===== src/rtl/mmio_timer_pkg.sv =====
// Shared register map, control bit positions and byte-lane helper
// for the memory-mapped timer peripheral.
package mmio_timer_pkg;

   typedef enum logic [1:0] {
      REG_CTRL  = 2'b00,
      REG_COUNT = 2'b01,
      REG_CMP   = 2'b10,
      REG_STAT  = 2'b11
   } reg_sel_e;

   localparam int TIMER_EN_BIT = 0;
   localparam int TIMER_AR_BIT = 1;
   localparam int TIMER_IE_BIT = 2;

   function automatic logic [31:0] lane_merge(
      input logic [31:0] old_v,
      input logic [31:0] new_v,
      input logic [3:0]  sel
   );
      logic [31:0] r;
      r = old_v;
      for (int i = 0; i < 4; i++) begin
         if (sel[i]) r[8*i +: 8] = new_v[8*i +: 8];
      end
      return r;
   endfunction

endpackage


===== src/rtl/timer_prescaler.sv =====
// Divides clk by PRESCALE while enabled; tick is high for the
// last cycle of each period. Disabling freezes the phase.
module timer_prescaler #(
   parameter int unsigned PRESCALE = 4
) (
   input  logic clk,
   input  logic rst,
   input  logic en,
   output logic tick
);

   localparam logic [15:0] LAST = 16'(PRESCALE - 1);

   logic [15:0] r_pcnt;
   logic        w_last;

   assign w_last = (r_pcnt == LAST);
   assign tick   = en & w_last;

   always_ff @(posedge clk or negedge rst) begin
      if (!rst) begin
         r_pcnt <= '0;
      end else if (en) begin
         r_pcnt <= w_last ? '0 : r_pcnt + 16'd1;
      end
   end

endmodule


===== src/rtl/mmio_timer.sv =====
// Memory-mapped prescaled 32-bit timer with compare, auto-reload
// and level interrupt, decoded from the CPU data bus.
module mmio_timer
   import mmio_timer_pkg::*;
#(
   parameter logic [31:0] BASE_ADDR = 32'h1000_0000,
   parameter int unsigned PRESCALE  = 4
) (
   input  logic        clk,
   input  logic        rst,
   input  logic        ce,
   input  logic        we,
   input  logic [31:0] addr,
   input  logic [3:0]  sel,
   input  logic [31:0] data_i,
   output logic [31:0] data_o,
   output logic        hit_o,
   output logic        irq_o
);

   logic [2:0]  r_ctrl;
   logic [31:0] r_count;
   logic [31:0] r_cmp;
   logic        r_match;
   logic        r_irq;

   reg_sel_e    w_reg;
   logic        w_hit;
   logic        w_wr;
   logic        w_rd;
   logic        w_tick;
   logic        w_cmp_eq;
   logic        w_match_set;
   logic        w_w1c;
   logic        w_match_nxt;
   logic [31:0] w_count_tick;
   logic [31:0] w_count_nxt;
   logic [31:0] w_cmp_nxt;
   logic [31:0] w_ctrl_wide;
   logic [2:0]  w_ctrl_nxt;
   logic        w_unused;

   assign w_reg = reg_sel_e'(addr[3:2]);
   assign w_hit = (addr[31:4] == BASE_ADDR[31:4]);
   assign w_wr  = ce & we & w_hit;
   assign w_rd  = ce & ~we & w_hit;
   assign hit_o = w_hit;
   assign irq_o = r_irq;

   assign w_unused = ^{addr[1:0], w_ctrl_wide[31:3]};

   timer_prescaler #(
      .PRESCALE(PRESCALE)
   ) u_prescaler (
      .clk  (clk),
      .rst  (rst),
      .en   (r_ctrl[TIMER_EN_BIT]),
      .tick (w_tick)
   );

   assign w_cmp_eq    = (r_count == r_cmp);
   assign w_match_set = w_tick & w_cmp_eq;

   always_comb begin
      w_count_tick = r_count;
      if (w_tick) begin
         w_count_tick = (w_cmp_eq && r_ctrl[TIMER_AR_BIT]) ?
                        32'd0 : r_count + 32'd1;
      end
   end

   // Bus writes override only the lanes they touch; the rest keep
   // the tick-updated value so a tick and a write can share a cycle.
   always_comb begin
      w_ctrl_wide = {29'd0, r_ctrl};
      w_count_nxt = w_count_tick;
      w_cmp_nxt   = r_cmp;
      w_w1c       = 1'b0;
      if (w_wr) begin
         unique case (w_reg)
            REG_CTRL:  w_ctrl_wide = lane_merge({29'd0, r_ctrl},
                                                data_i, sel);
            REG_COUNT: w_count_nxt = lane_merge(w_count_tick,
                                                data_i, sel);
            REG_CMP:   w_cmp_nxt   = lane_merge(r_cmp, data_i, sel);
            REG_STAT:  w_w1c       = sel[0] & data_i[0];
         endcase
      end
   end

   assign w_ctrl_nxt  = w_ctrl_wide[2:0];
   assign w_match_nxt = w_match_set | (r_match & ~w_w1c);

   always_comb begin
      data_o = '0;
      if (w_rd) begin
         unique case (w_reg)
            REG_CTRL:  data_o = {29'd0, r_ctrl};
            REG_COUNT: data_o = r_count;
            REG_CMP:   data_o = r_cmp;
            REG_STAT:  data_o = {31'd0, r_match};
         endcase
      end
   end

   always_ff @(posedge clk or negedge rst) begin
      if (!rst) begin
         r_ctrl  <= '0;
         r_count <= '0;
         r_cmp   <= '0;
         r_match <= 1'b0;
         r_irq   <= 1'b0;
      end else begin
         r_ctrl  <= w_ctrl_nxt;
         r_count <= w_count_nxt;
         r_cmp   <= w_cmp_nxt;
         r_match <= w_match_nxt;
         r_irq   <= w_match_nxt & r_ctrl[TIMER_IE_BIT];
      end
   end

endmodule


===== config.mk =====
export PLATFORM = asap7
export DESIGN_NAME = mmio_timer
export DESIGN_NICKNAME = d
export VERILOG_FILES = /design/src/rtl/mmio_timer_pkg.sv /design/src/rtl/timer_prescaler.sv /design/src/rtl/mmio_timer.sv
export SDC_FILE = /design/constraint.sdc
export NUM_CORES = 1
export LEC_CHECK = 0
export ABC_CLOCK_PERIOD_IN_PS = 785
export BUFFER_PORTS_ARGS = -buffer_cell BUFx2_ASAP7_75t_R
export CAP_MARGIN = 20
export CORE_UTILIZATION = 40
export CORNER = TC
export DETAILED_ROUTE_END_ITERATION = 12
export PLACE_DENSITY = 0.69
export SYNTH_ARGS = -nofsm -noshare
export SYNTH_HDL_FRONTEND = slang
export SYNTH_SLANG_ARGS = --single-unit
export TNS_END_PERCENT = 50

===== constraint.sdc =====
# times in ps, capacitances in fF
create_clock -name clk -period 785 [get_ports clk]
set_clock_uncertainty 20 [all_clocks]
set_input_delay 157 -clock clk [delete_from_list [all_inputs] [get_ports clk]]
set_output_delay 157 -clock clk [all_outputs]
set_load 1 [all_outputs]

==> flow_metrics.py, run 1 <==
metrics = {
    "sta": {
        "relSlewSlack_pct": 21.60,
        "fmax_ghz": 1.660,
        "period_minus_slack_ps": 602.6,
        "fin_crit_sh_pct": 76.76,
        "slew_violations": 0,
        "max_slew.worst_pin.slew_ps": 250.9,
        "finalSetupViolations": 0,
        "setup-tns-final_ps": 0,
        "hold_ws_ps": 55.02,
        "rsz0062_at_grt": "no",
        "hold_violations": 0,
        "setup_slack_ps": 182.4,
    },
    "power_and_ir_drop": {
        "power_density_mw_per_mm2": 1932,
        "power_uw": 188.5,
        "peakVddDrop_uv": 986.9,
        "leakagePower_nw": 81.28,
    },
    "critical_path": {
        "worstSetupPathType": "in -> out",
        "reg2regPathDepth": 6,
        "path_cells": "BUFx2 > OR4x1 > OR5x1 > OR5x1 > BUFx3 > NOR2x1 > BUFx2",
        "arrival_ps": 426,
        "start_kind": "input port",
        "crit_required_ps": 608,
        "cp_slowest_cell": "OR5x1",
        "rrSetupSlack_ps": 286,
        "critPathMaxFanout": 18,
        "endpoint_kind": "output port",
        "cp_slowest_stage_delay_ps": 65,
        "reg2reg_from": "r_ctrl[0]",
        "r2r-end": "r_count[3]",
    },
    "routing": {
        "dr.pass1.iters": 6,
        "drc": 0,
        "finalWirelength_mm": 1.954,
        "wl_per_cell_um": 2.280,
        "vias": 6367,
        "viasPerCell": 7.429,
        "antenna_left": 0,
        "drtIter0Drc": 168,
    },
    "logic_synthesis": {
        "seq_area_frac_synth_pct": 38.28,
        "synth_warnings": 1,
        "syn_avg_cell_area_um2": 0.1442,
        "synthCells": 584,
        "yosysUniqueCellTypes": 29,
        "netlist_area_um2": 84.19,
        "synth_seq_cells": 85,
    },
    "global_routing": {
        "grt_pass1_wl_mm": 3.007,
        "grt_max_degree": 51,
        "track_usage_pct": 8.879,
        "grt_remaining_overflow": 0,
        "grt_pass1_vias": 5828,
    },
    "layout": {
        "final_cells": 857,
        "nNetsFinal": 818,
        "final_cell_mix": "103 x BUFx2, 85 x DFFASRHQNx1, 85 x TIEHIx1",
        "final_common_cell": "BUFx2",
        "area_growth_pct": 15.90,
        "post-route-cell-area_um2": 97.57,
        "layout-drive-gt1-share_pct": 37.95,
        "diodes": 0,
        "final_util_pct": 47.11,
    },
    "clocking": {
        "cts_tree": "built",
        "clk_path_buf_depth": 2,
        "cts_setup_buffers": 0,
        "cts_made_buffers": 9,
        "cts_sinks": 85,
        "clk_latency_ps": 68,
        "clkTransAtPathRegs_ps": 26,
        "cts_htree_levels": 3,
        "cts.root.buffer_cell": "BUFx4",
        "cts_resized": 0,
        "ctsHoldBuffers": 0,
    },
    "hold_path": {
        "min_path_type": "reg -> reg",
        "holdPathEnd": "r_ctrl[2]",
        "hold_depth": 2,
        "holdCritStartpoint": "r_ctrl[2]",
    },
    "run_status": {
        "status": "finished, final reports clean",
    },
    "floorplan": {
        "io_pins": 106,
        "rows": 53,
        "design.die.area_um2": 272.5,
        "initial_core_util_pct": 40.65,
        "die_x_um": 16.51,
        "die_h_um": 16.51,
        "core_um2": 207.1,
    },
    "place": {
        "dp.cells": 841,
        "port_buffers": 103,
        "placed_area_um2": 95.88,
        "dp_hpwl_mm": 1.503,
        "place_congestion": 0.5694,
        "pre_cts_ws_ps": 185.6,
    },
    "run": {
        "drv_cap": 0,
    },
}
synth_stat cells (all sizes together):
library cell / n / area share [%]
OA22: 33 / 5.7
AO21: 24 / 2.5
BUF: 40 / 3.5
NOR2: 40 / 4.2
NAND3: 3 / 0.57
AOI21: 1 / 0.14
OR4: 35 / 4.2
AO22: 9 / 1.4
OA21: 39 / 4.7
OA211: 4 / 0.55
AOI22: 1 / 0.17
AND3: 21 / 2.2
AO31: 2 / 0.55
NAND2: 46 / 4.8
TIEHI: 1 / 0.052
INV: 25 / 1.3
OR3: 31 / 3.2
OR5: 20 / 2.8
AND5: 2 / 0.28
XOR2: 45 / 8.6
OAI21: 16 / 2.2
AND2: 7 / 0.73
OR2: 20 / 2.1
AND4: 16 / 1.9
NOR3: 4 / 0.76
XNOR2: 12 / 2.3
AO221: 2 / 0.35
DFFASRHQN: 85 / 38
power breakdown:
| part | internal (mW) | leakage (nW) | total (mW) | switching [mW] |
|---|---|---|---|---|
| registers | 0.0884 | 14.8 | 0.0884 | 0.0000153 |
| logic | 0.00784 | 64.5 | 0.0205 | 0.0126 |
| clock network | 0.0330 | 2.05 | 0.0795 | 0.0465 |
| total | 0.129 | 81.3 | 0.188 | 0.0591 |
cell type report:
cell class              instances  area, um2
multi-input cells             433      47.90
well taps                     106      3.091
inverters                      25      1.094
fillers                      1131      109.5
clock buffers                  11      1.298
repair buffers                107      7.859
tie cells                      85      3.718
clock inverters                 5     0.3937
flip-flops and latches         85      32.22
state kept, by name (all words and copies together), names as in the netlist:
name / cells
irq_o: 1
u_prescaler.r_pcnt: 16
r_ctrl: 3
r_count: 32
r_match: 1
r_cmp: 32
critical path: cells and delay by family:
| family | cells | cell delay [ps] |
|---|---|---|
| AND/OR/NAND/NOR | 4 | 180 |
| buffers and inverters | 3 | 76 |
layer usage:
metal | GRT usage [%] | routed length [um] | up-vias | part of all wire [%]
M3 | 17.12 | 946 | 365 | 48
M4 | 2.330 | 187 | 88 | 9.6
M7 | 0 | 0 | - | 0
M5 | 3.161 | 86 | 0 | 4.4
M6 | 0 | 0 | 0 | 0
M2 | 20.98 | 734 | 3575 | 38
M1 | - | - | 2339 | -
logic make-up (layout without fill, tap and decap cells):
| group | after synthesis | count (layout) | synth area share, % |
|---|---|---|---|
| other cells | 1 | 85 | 0.05196 |
| flops | 85 | 85 | 38.28 |
| compound gates | 131 | 131 | 18.32 |
| simple gates | 245 | 245 | 27.71 |
| xor+xnor | 57 | 57 | 10.86 |
| buf+inv | 65 | 148 | 4.780 |
worst max path at each step:
| stage | endpoint | startpoint | slack, ps |
|---|---|---|---|
| after floorplan | data_o[10] | addr[9] | 225 |
| after global placement | data_o[14] | addr[9] | 187 |
| after detailed placement | data_o[18] | addr[9] | 186 |
| after CTS | data_o[18] | addr[9] | 185 |
| after global routing | data_o[13] | addr[2] | 174 |
| final | data_o[18] | addr[9] | 182 |
Note: power is estimated with default switching activity, not from simulation.
==> run 2, diff against run 1 <==
Settings changed: ABC_CLOCK_PERIOD_IN_PS 785 to 511, PLACE_DENSITY 0.69 to 0.72.
Clock period 785 ps to 511 ps, I/O delays scaled along.
==> run 2 against run 1 <==
Cell count is 1.5% higher. Sequential share of layout area is 0.49 points lower. Total power is 58% higher. Global-route usage hardly changed. Hold slack worse by 23 ps. Largest power group unchanged. Highest routed layer unchanged.
==> flow_metrics.py, run 2 (synthesis results as in run 1) <==
metrics = {
    "run_status": {
        "status": "finished, final reports clean",
    },
    "routing": {
        "wl_per_cell_um": 2.255,
        "drc": 0,
        "vias": 6379,
        "antenna_left": 0,
        "drtIter0Drc": 119,
        "dr.pass1.iters": 4,
        "finalWirelength_mm": 1.962,
        "viasPerCell": 7.332,
    },
    "critical_path": {
        "cp-startpoint": "addr[9]",
        "reg2reg_from": "r_count[0]",
        "r2r-end": "r_count[27]",
        "worstSetupPathType": "in -> out",
        "arrival_ps": 349,
        "start_kind": "input port",
        "endpoint_kind": "output port",
        "critPathMaxFanout": 31,
        "rrSetupSlack_ps": 78,
        "reg2regPathDepth": 6,
        "crit_required_ps": 389,
        "endpoint": "data_o[16]",
    },
    "place": {
        "port_buffers": 103,
        "place_congestion": 0.5906,
        "dp_hpwl_mm": 1.514,
    },
    "sta": {
        "finalSetupViolations": 0,
        "slew_violations": 0,
        "period_minus_slack_ps": 471.7,
        "hold_violations": 0,
        "rsz0062_at_grt": "no",
        "relSlewSlack_pct": 49.96,
        "setup-tns-final_ps": 0,
        "max_slew.worst_pin.slew_ps": 160.1,
        "fin_crit_sh_pct": 92.30,
        "fmax_ghz": 2.120,
    },
    "power_and_ir_drop": {
        "leakagePower_nw": 84.53,
        "power.switching_uw": 91.22,
        "p_int_uw": 206.6,
        "switching_share_pct": 30.62,
        "peakVddDrop_uv": 1220,
        "comb_power_share_pct": 10.8,
        "clockPowerShare_pct": 43.7,
        "seqPwrFrac_pct": 45.6,
        "power_density_mw_per_mm2": 3009,
    },
    "clocking": {
        "ctsHoldBuffers": 0,
        "cts_tree": "built",
        "cts_resized": 0,
        "cts.root.buffer_cell": "BUFx4",
        "clk_path_buf_depth": 2,
        "cts_htree_levels": 3,
        "clkTransAtPathRegs_ps": 31,
        "cts_setup_buffers": 0,
        "cts_made_buffers": 9,
        "clk_latency_ps": 68,
        "cts_sinks": 85,
    },
    "layout": {
        "nNetsFinal": 831,
        "fillers": 1111,
        "final_util_pct": 47.82,
        "diodes": 0,
        "reg_top3": "r_cmp (32), r_count (32), u_prescaler.r_pcnt (16)",
        "layout-drive-gt1-share_pct": 39.01,
        "area_growth_pct": 17.63,
        "final_cell_mix": "103 x BUFx2, 85 x DFFASRHQNx1, 85 x TIEHIx1",
        "final_common_cell": "BUFx2",
    },
    "global_routing": {
        "grt_remaining_overflow": 0,
        "grt_pass1_vias": 5943,
        "grt_pass1_wl_mm": 3.023,
        "track_usage_pct": 8.882,
        "grt_max_degree": 53,
    },
    "floorplan": {
        "die_x_um": 16.51,
        "rows": 53,
        "io_pins": 106,
        "design.die.area_um2": 272.5,
        "initial_core_util_pct": 40.65,
        "die_h_um": 16.51,
        "core_um2": 207.1,
    },
    "hold_path": {
        "min_path_type": "in -> reg",
        "hold_depth": 2,
    },
    "run": {
        "drv_cap": 0,
    },
}
==> run 2: cell count changes in the layout (fill, tap and decap cells not counted), sizes merged <==
cell	delta
INV	-1
BUF	+14
==> run 2: area by class of cell <==
type | count | area [um2] | share of cell area (%)
timing repair buffer | 120 | 9.171 | 9.261
tie | 85 | 3.718 | 3.754
tap | 106 | 3.091 | 3.121
clock buffer | 12 | 1.502 | 1.516
multi-input combinational | 433 | 47.90 | 48.37
sequential | 85 | 32.22 | 32.54
inverter | 25 | 1.094 | 1.104
clock inverter | 4 | 0.3353 | 0.3386
==> run 2: power groups by stage <==
stage	Sequential (mW)	Combinational [mW]	Clock, mW
final	0.136	0.0320	0.130
after global routing	0.136	0.0340	0.137
after CTS	0.136	0.0319	0.131
after detailed placement	0.140	0.0318	0
after global placement	0.140	0.0319	0
after floorplan	0.140	0.0150	0
==> run 2: through the flow <==
step | power, mW | instance area, um2 | hold WS (ps) | std cells | setup slack (ps)
finish | 0.2979 | 99.03 | 32.35 | 870 | 39.33
global route | 0.3069 | 99.03 | 28.50 | 870 | 29.98
CTS | 0.2982 | 99.03 | 31.87 | 870 | 40.25
detailed placement | 0.1722 | 97.19 | 54.88 | 854 | 40.69
global placement | 0.1723 | 97.19 | 54.84 | 854 | 42.40
floorplan | 0.1555 | 87.86 | 51.83 | 668 | 60.75
==> run 2: metal layers <==
| layer | wire length [um] | global-route usage [%] | vias to the layer above |
|---|---|---|---|
| M4 | 214 | 2.917 | 83 |
| M2 | 721 | 20.67 | 3511 |
| M5 | 90 | 2.917 | 0 |
| M3 | 936 | 17.13 | 420 |
| M1 | - | - | 2365 |
| M7 | 0 | 0 | - |
| M6 | 0 | 0 | 0 |
==> run 2: worst max-delay path, cell delays in order <==
cell and delay, ps:
BUFx2 15, OR4x1 37, OR5x1 52, OR5x1 51
BUFx6f 35, NOR2x1 19, BUFx2 21
==> run 2: worst min path at each step <==
| stage | endpoint | startpoint | slack [ps] |
|---|---|---|---|
| after global routing | r_count[27] | data_i[27] | 28 |
| after global placement | r_ctrl[2] | r_ctrl[2] | 55 |
| final | r_count[27] | data_i[27] | 32 |
| after detailed placement | u_prescaler.r_pcnt[15] | u_prescaler.r_pcnt[15] | 55 |
| after floorplan | r_ctrl[1] | r_ctrl[1] | 52 |
| after CTS | r_count[25] | data_i[25] | 32 |
==> run 3, diff against run 2 <==
Settings changed: ABC_AREA set to 1, CORE_UTILIZATION 40 to 45, PLACE_DENSITY 0.72 to 0.77.
==> run 3 against run 2 <==
Utilization up 4.0 points. First-iteration DRC count unchanged. Total power up 1.7%. Critical endpoint unchanged. Largest power group unchanged. Flip-flop and latch count unchanged. Cell count up 25%. Via count up 12%. Sequential power about the same.
==> flow_metrics.py, run 3 <==
metrics = {
    "clocking": {
        "cts_resized": 0,
        "ctsHoldBuffers": 0,
        "cts_made_buffers": 9,
        "cts_sinks": 85,
        "clk_latency_ps": 67,
        "cts_tree": "built",
        "clk_path_buf_depth": 2,
        "cts_htree_levels": 3,
        "cts.root.buffer_cell": "BUFx4",
        "cts_setup_buffers": 0,
        "clkTransAtPathRegs_ps": 25,
    },
    "critical_path": {
        "cp_slowest_cell": "BUFx3",
        "cp_slowest_stage_delay_ps": 37,
        "path_cells": "BUFx2 > INVx1 > NAND2x1 > NOR3x1 > NAND2x1 > NOR2x1 > NAND3x1 > NOR2x1 > BUFx3 > AND2x2 > BUFx2",
        "arrival_ps": 350,
        "critPathMaxFanout": 20,
        "critical_path_buf_inv_count": 4,
        "start_kind": "input port",
        "crit_required_ps": 389,
        "worstSetupPathType": "in -> out",
        "endpoint_kind": "output port",
        "cp_top_family": "simple AND/OR/NAND/NOR gates",
    },
    "sta": {
        "relSlewSlack_pct": 40.41,
        "finalSetupViolations": 0,
        "max_slew.worst_pin.slew_ps": 190.7,
        "fmax_ghz": 2.117,
        "period_minus_slack_ps": 472.4,
        "fin_crit_sh_pct": 92.45,
        "setup-tns-final_ps": 0,
        "hold_violations": 0,
        "slew_violations": 0,
        "rsz0062_at_grt": "no",
    },
    "global_routing": {
        "grt_pass1_wl_mm": 3.385,
        "grt_remaining_overflow": 0,
        "grt_max_degree": 50,
        "grt_pass1_vias": 6922,
        "track_usage_pct": 8.804,
    },
    "floorplan": {
        "io_pins": 106,
        "design.die.area_um2": 299.4,
        "core_um2": 230.2,
        "initial_core_util_pct": 45.76,
        "die_h_um": 17.30,
        "die_x_um": 17.30,
        "rows": 56,
    },
    "routing": {
        "finalWirelength_mm": 2.108,
        "wl_per_cell_um": 1.936,
        "antenna_left": 0,
        "drtIter0Drc": 119,
        "vias": 7169,
        "dr.pass1.iters": 4,
        "drc": 0,
        "viasPerCell": 6.583,
    },
    "logic_synthesis": {
        "synth_warnings": 1,
        "yosys.area.top_type_share_pct": 30.58,
        "yosysUniqueCellTypes": 39,
        "ys.flop_type": "DFFASRHQNx1",
        "yosysMostFrequentCell": "INVx1",
        "synthCells": 793,
        "synth_area_leaders": "DFFASRHQNx1 31%, NAND2x1 8.9%, XOR2x2 7.8%",
        "synth_seq_cells": 85,
        "netlist_area_um2": 105.4,
        "synthTopCellsByCount": "115 x INVx1, 107 x NAND2x1, 85 x DFFASRHQNx1",
        "async_flop_share_pct": 100.0,
        "yosysTopAreaCell": "DFFASRHQNx1",
        "syn_avg_cell_area_um2": 0.1329,
        "seq_area_frac_synth_pct": 30.58,
    },
    "run": {
        "drv_cap": 0,
    },
    "layout": {
        "diodes": 0,
        "fillers": 1246,
        "area_growth_pct": 13.32,
        "seq_area_um2": 32.22,
        "post-route-cell-area_um2": 119.4,
        "final_common_cell": "INVx1",
        "final_util_pct": 51.86,
        "final_cell_mix": "115 x INVx1, 107 x NAND2x1, 105 x BUFx2",
        "nNetsFinal": 1044,
        "multi_input_area_um2": 64.65,
        "reg_top3": "r_cmp (32), r_count (32), u_prescaler.r_pcnt (16)",
        "layout-drive-gt1-share_pct": 31.83,
    },
    "place": {
        "port_buffers": 103,
        "placed_area_um2": 117.6,
        "dp_hpwl_mm": 1.712,
        "place_congestion": 0.5670,
    },
    "power_and_ir_drop": {
        "leakagePower_nw": 100.5,
        "power_density_mw_per_mm2": 2537,
        "peakVddDrop_uv": 1283,
    },
    "run_status": {
        "status": "finished, final reports clean",
    },
    "hold_path": {
        "min_path_type": "in -> reg",
    },
}
-- run 3: kinds of logic after synthesis --
kind of cell              share of synthesized area [%]
other                                           0.04151
buffers and inverters                             8.025
DFF                                               30.58
xor gates and xnor gates                          10.68
AOI/OAI and AO/OA                                 14.09
and+or+nand+nor                                   36.59
-- run 3: cell type report --
cell class	instances	share of cell area, %
clock buffer	14	1.380
clock inverter	2	0.1343
inverter	122	4.615
multi-input combinational	559	54.14
sequential	85	26.98
tap	112	2.735
tie	85	3.114
timing repair buffer	110	6.899
-- run 3: layer usage --
metal	track usage [%]	vias up	wire length [um]
M2	19.57	3881	758
M1	-	2810	-
M3	18.33	392	1053
M5	3.234	2	106
M7	0	-	0
M4	1.771	84	189
M6	0	0	0
-- run 3: final timing paths --
path / startpoint / to / slack [ps] / depth (start not counted)
setup / recovery: addr[7] / data_o[16] / 39 / 11
hold / removal: data_i[26] / r_count[26] / 34 / 3
setup reg to reg: u_prescaler.r_pcnt[8] / r_count[11] / 150 / 9
hold reg to reg: r_ctrl[2] / irq_o / 41 / 1
max in group asynchronous: rst / u_prescaler.r_pcnt[12] / 315 / 2
min in group asynchronous: rst / r_cmp[12] / 37 / 1
-- run 3: power by group --
part	total [mW]	internal [mW]	leakage [nW]	switching (mW)
registers	0.134	0.134	14.6	0.0000138
logic	0.0401	0.0134	83.6	0.0266
clock network	0.129	0.0601	2.24	0.0684
-- run 3: metrics by stage --
| step | instances | setup slack (ps) | total power, mW | hold WS, ps |
|---|---|---|---|---|
| floorplan | 877 | 83.42 | 0.1593 | 38.50 |
| global placement | 1073 | 42.42 | 0.1788 | 41.05 |
| detailed placement | 1073 | 37.82 | 0.1789 | 42.64 |
| CTS | 1089 | 37.64 | 0.3034 | 31.66 |
| global route | 1089 | 24.97 | 0.3116 | 29.58 |
| finish | 1089 | 38.60 | 0.3030 | 33.60 |
-- run 3: worst min-delay path, cell delays in order --
cell and delay, ps:
BUFx2 16, INVx1 9, OAI22x1 9
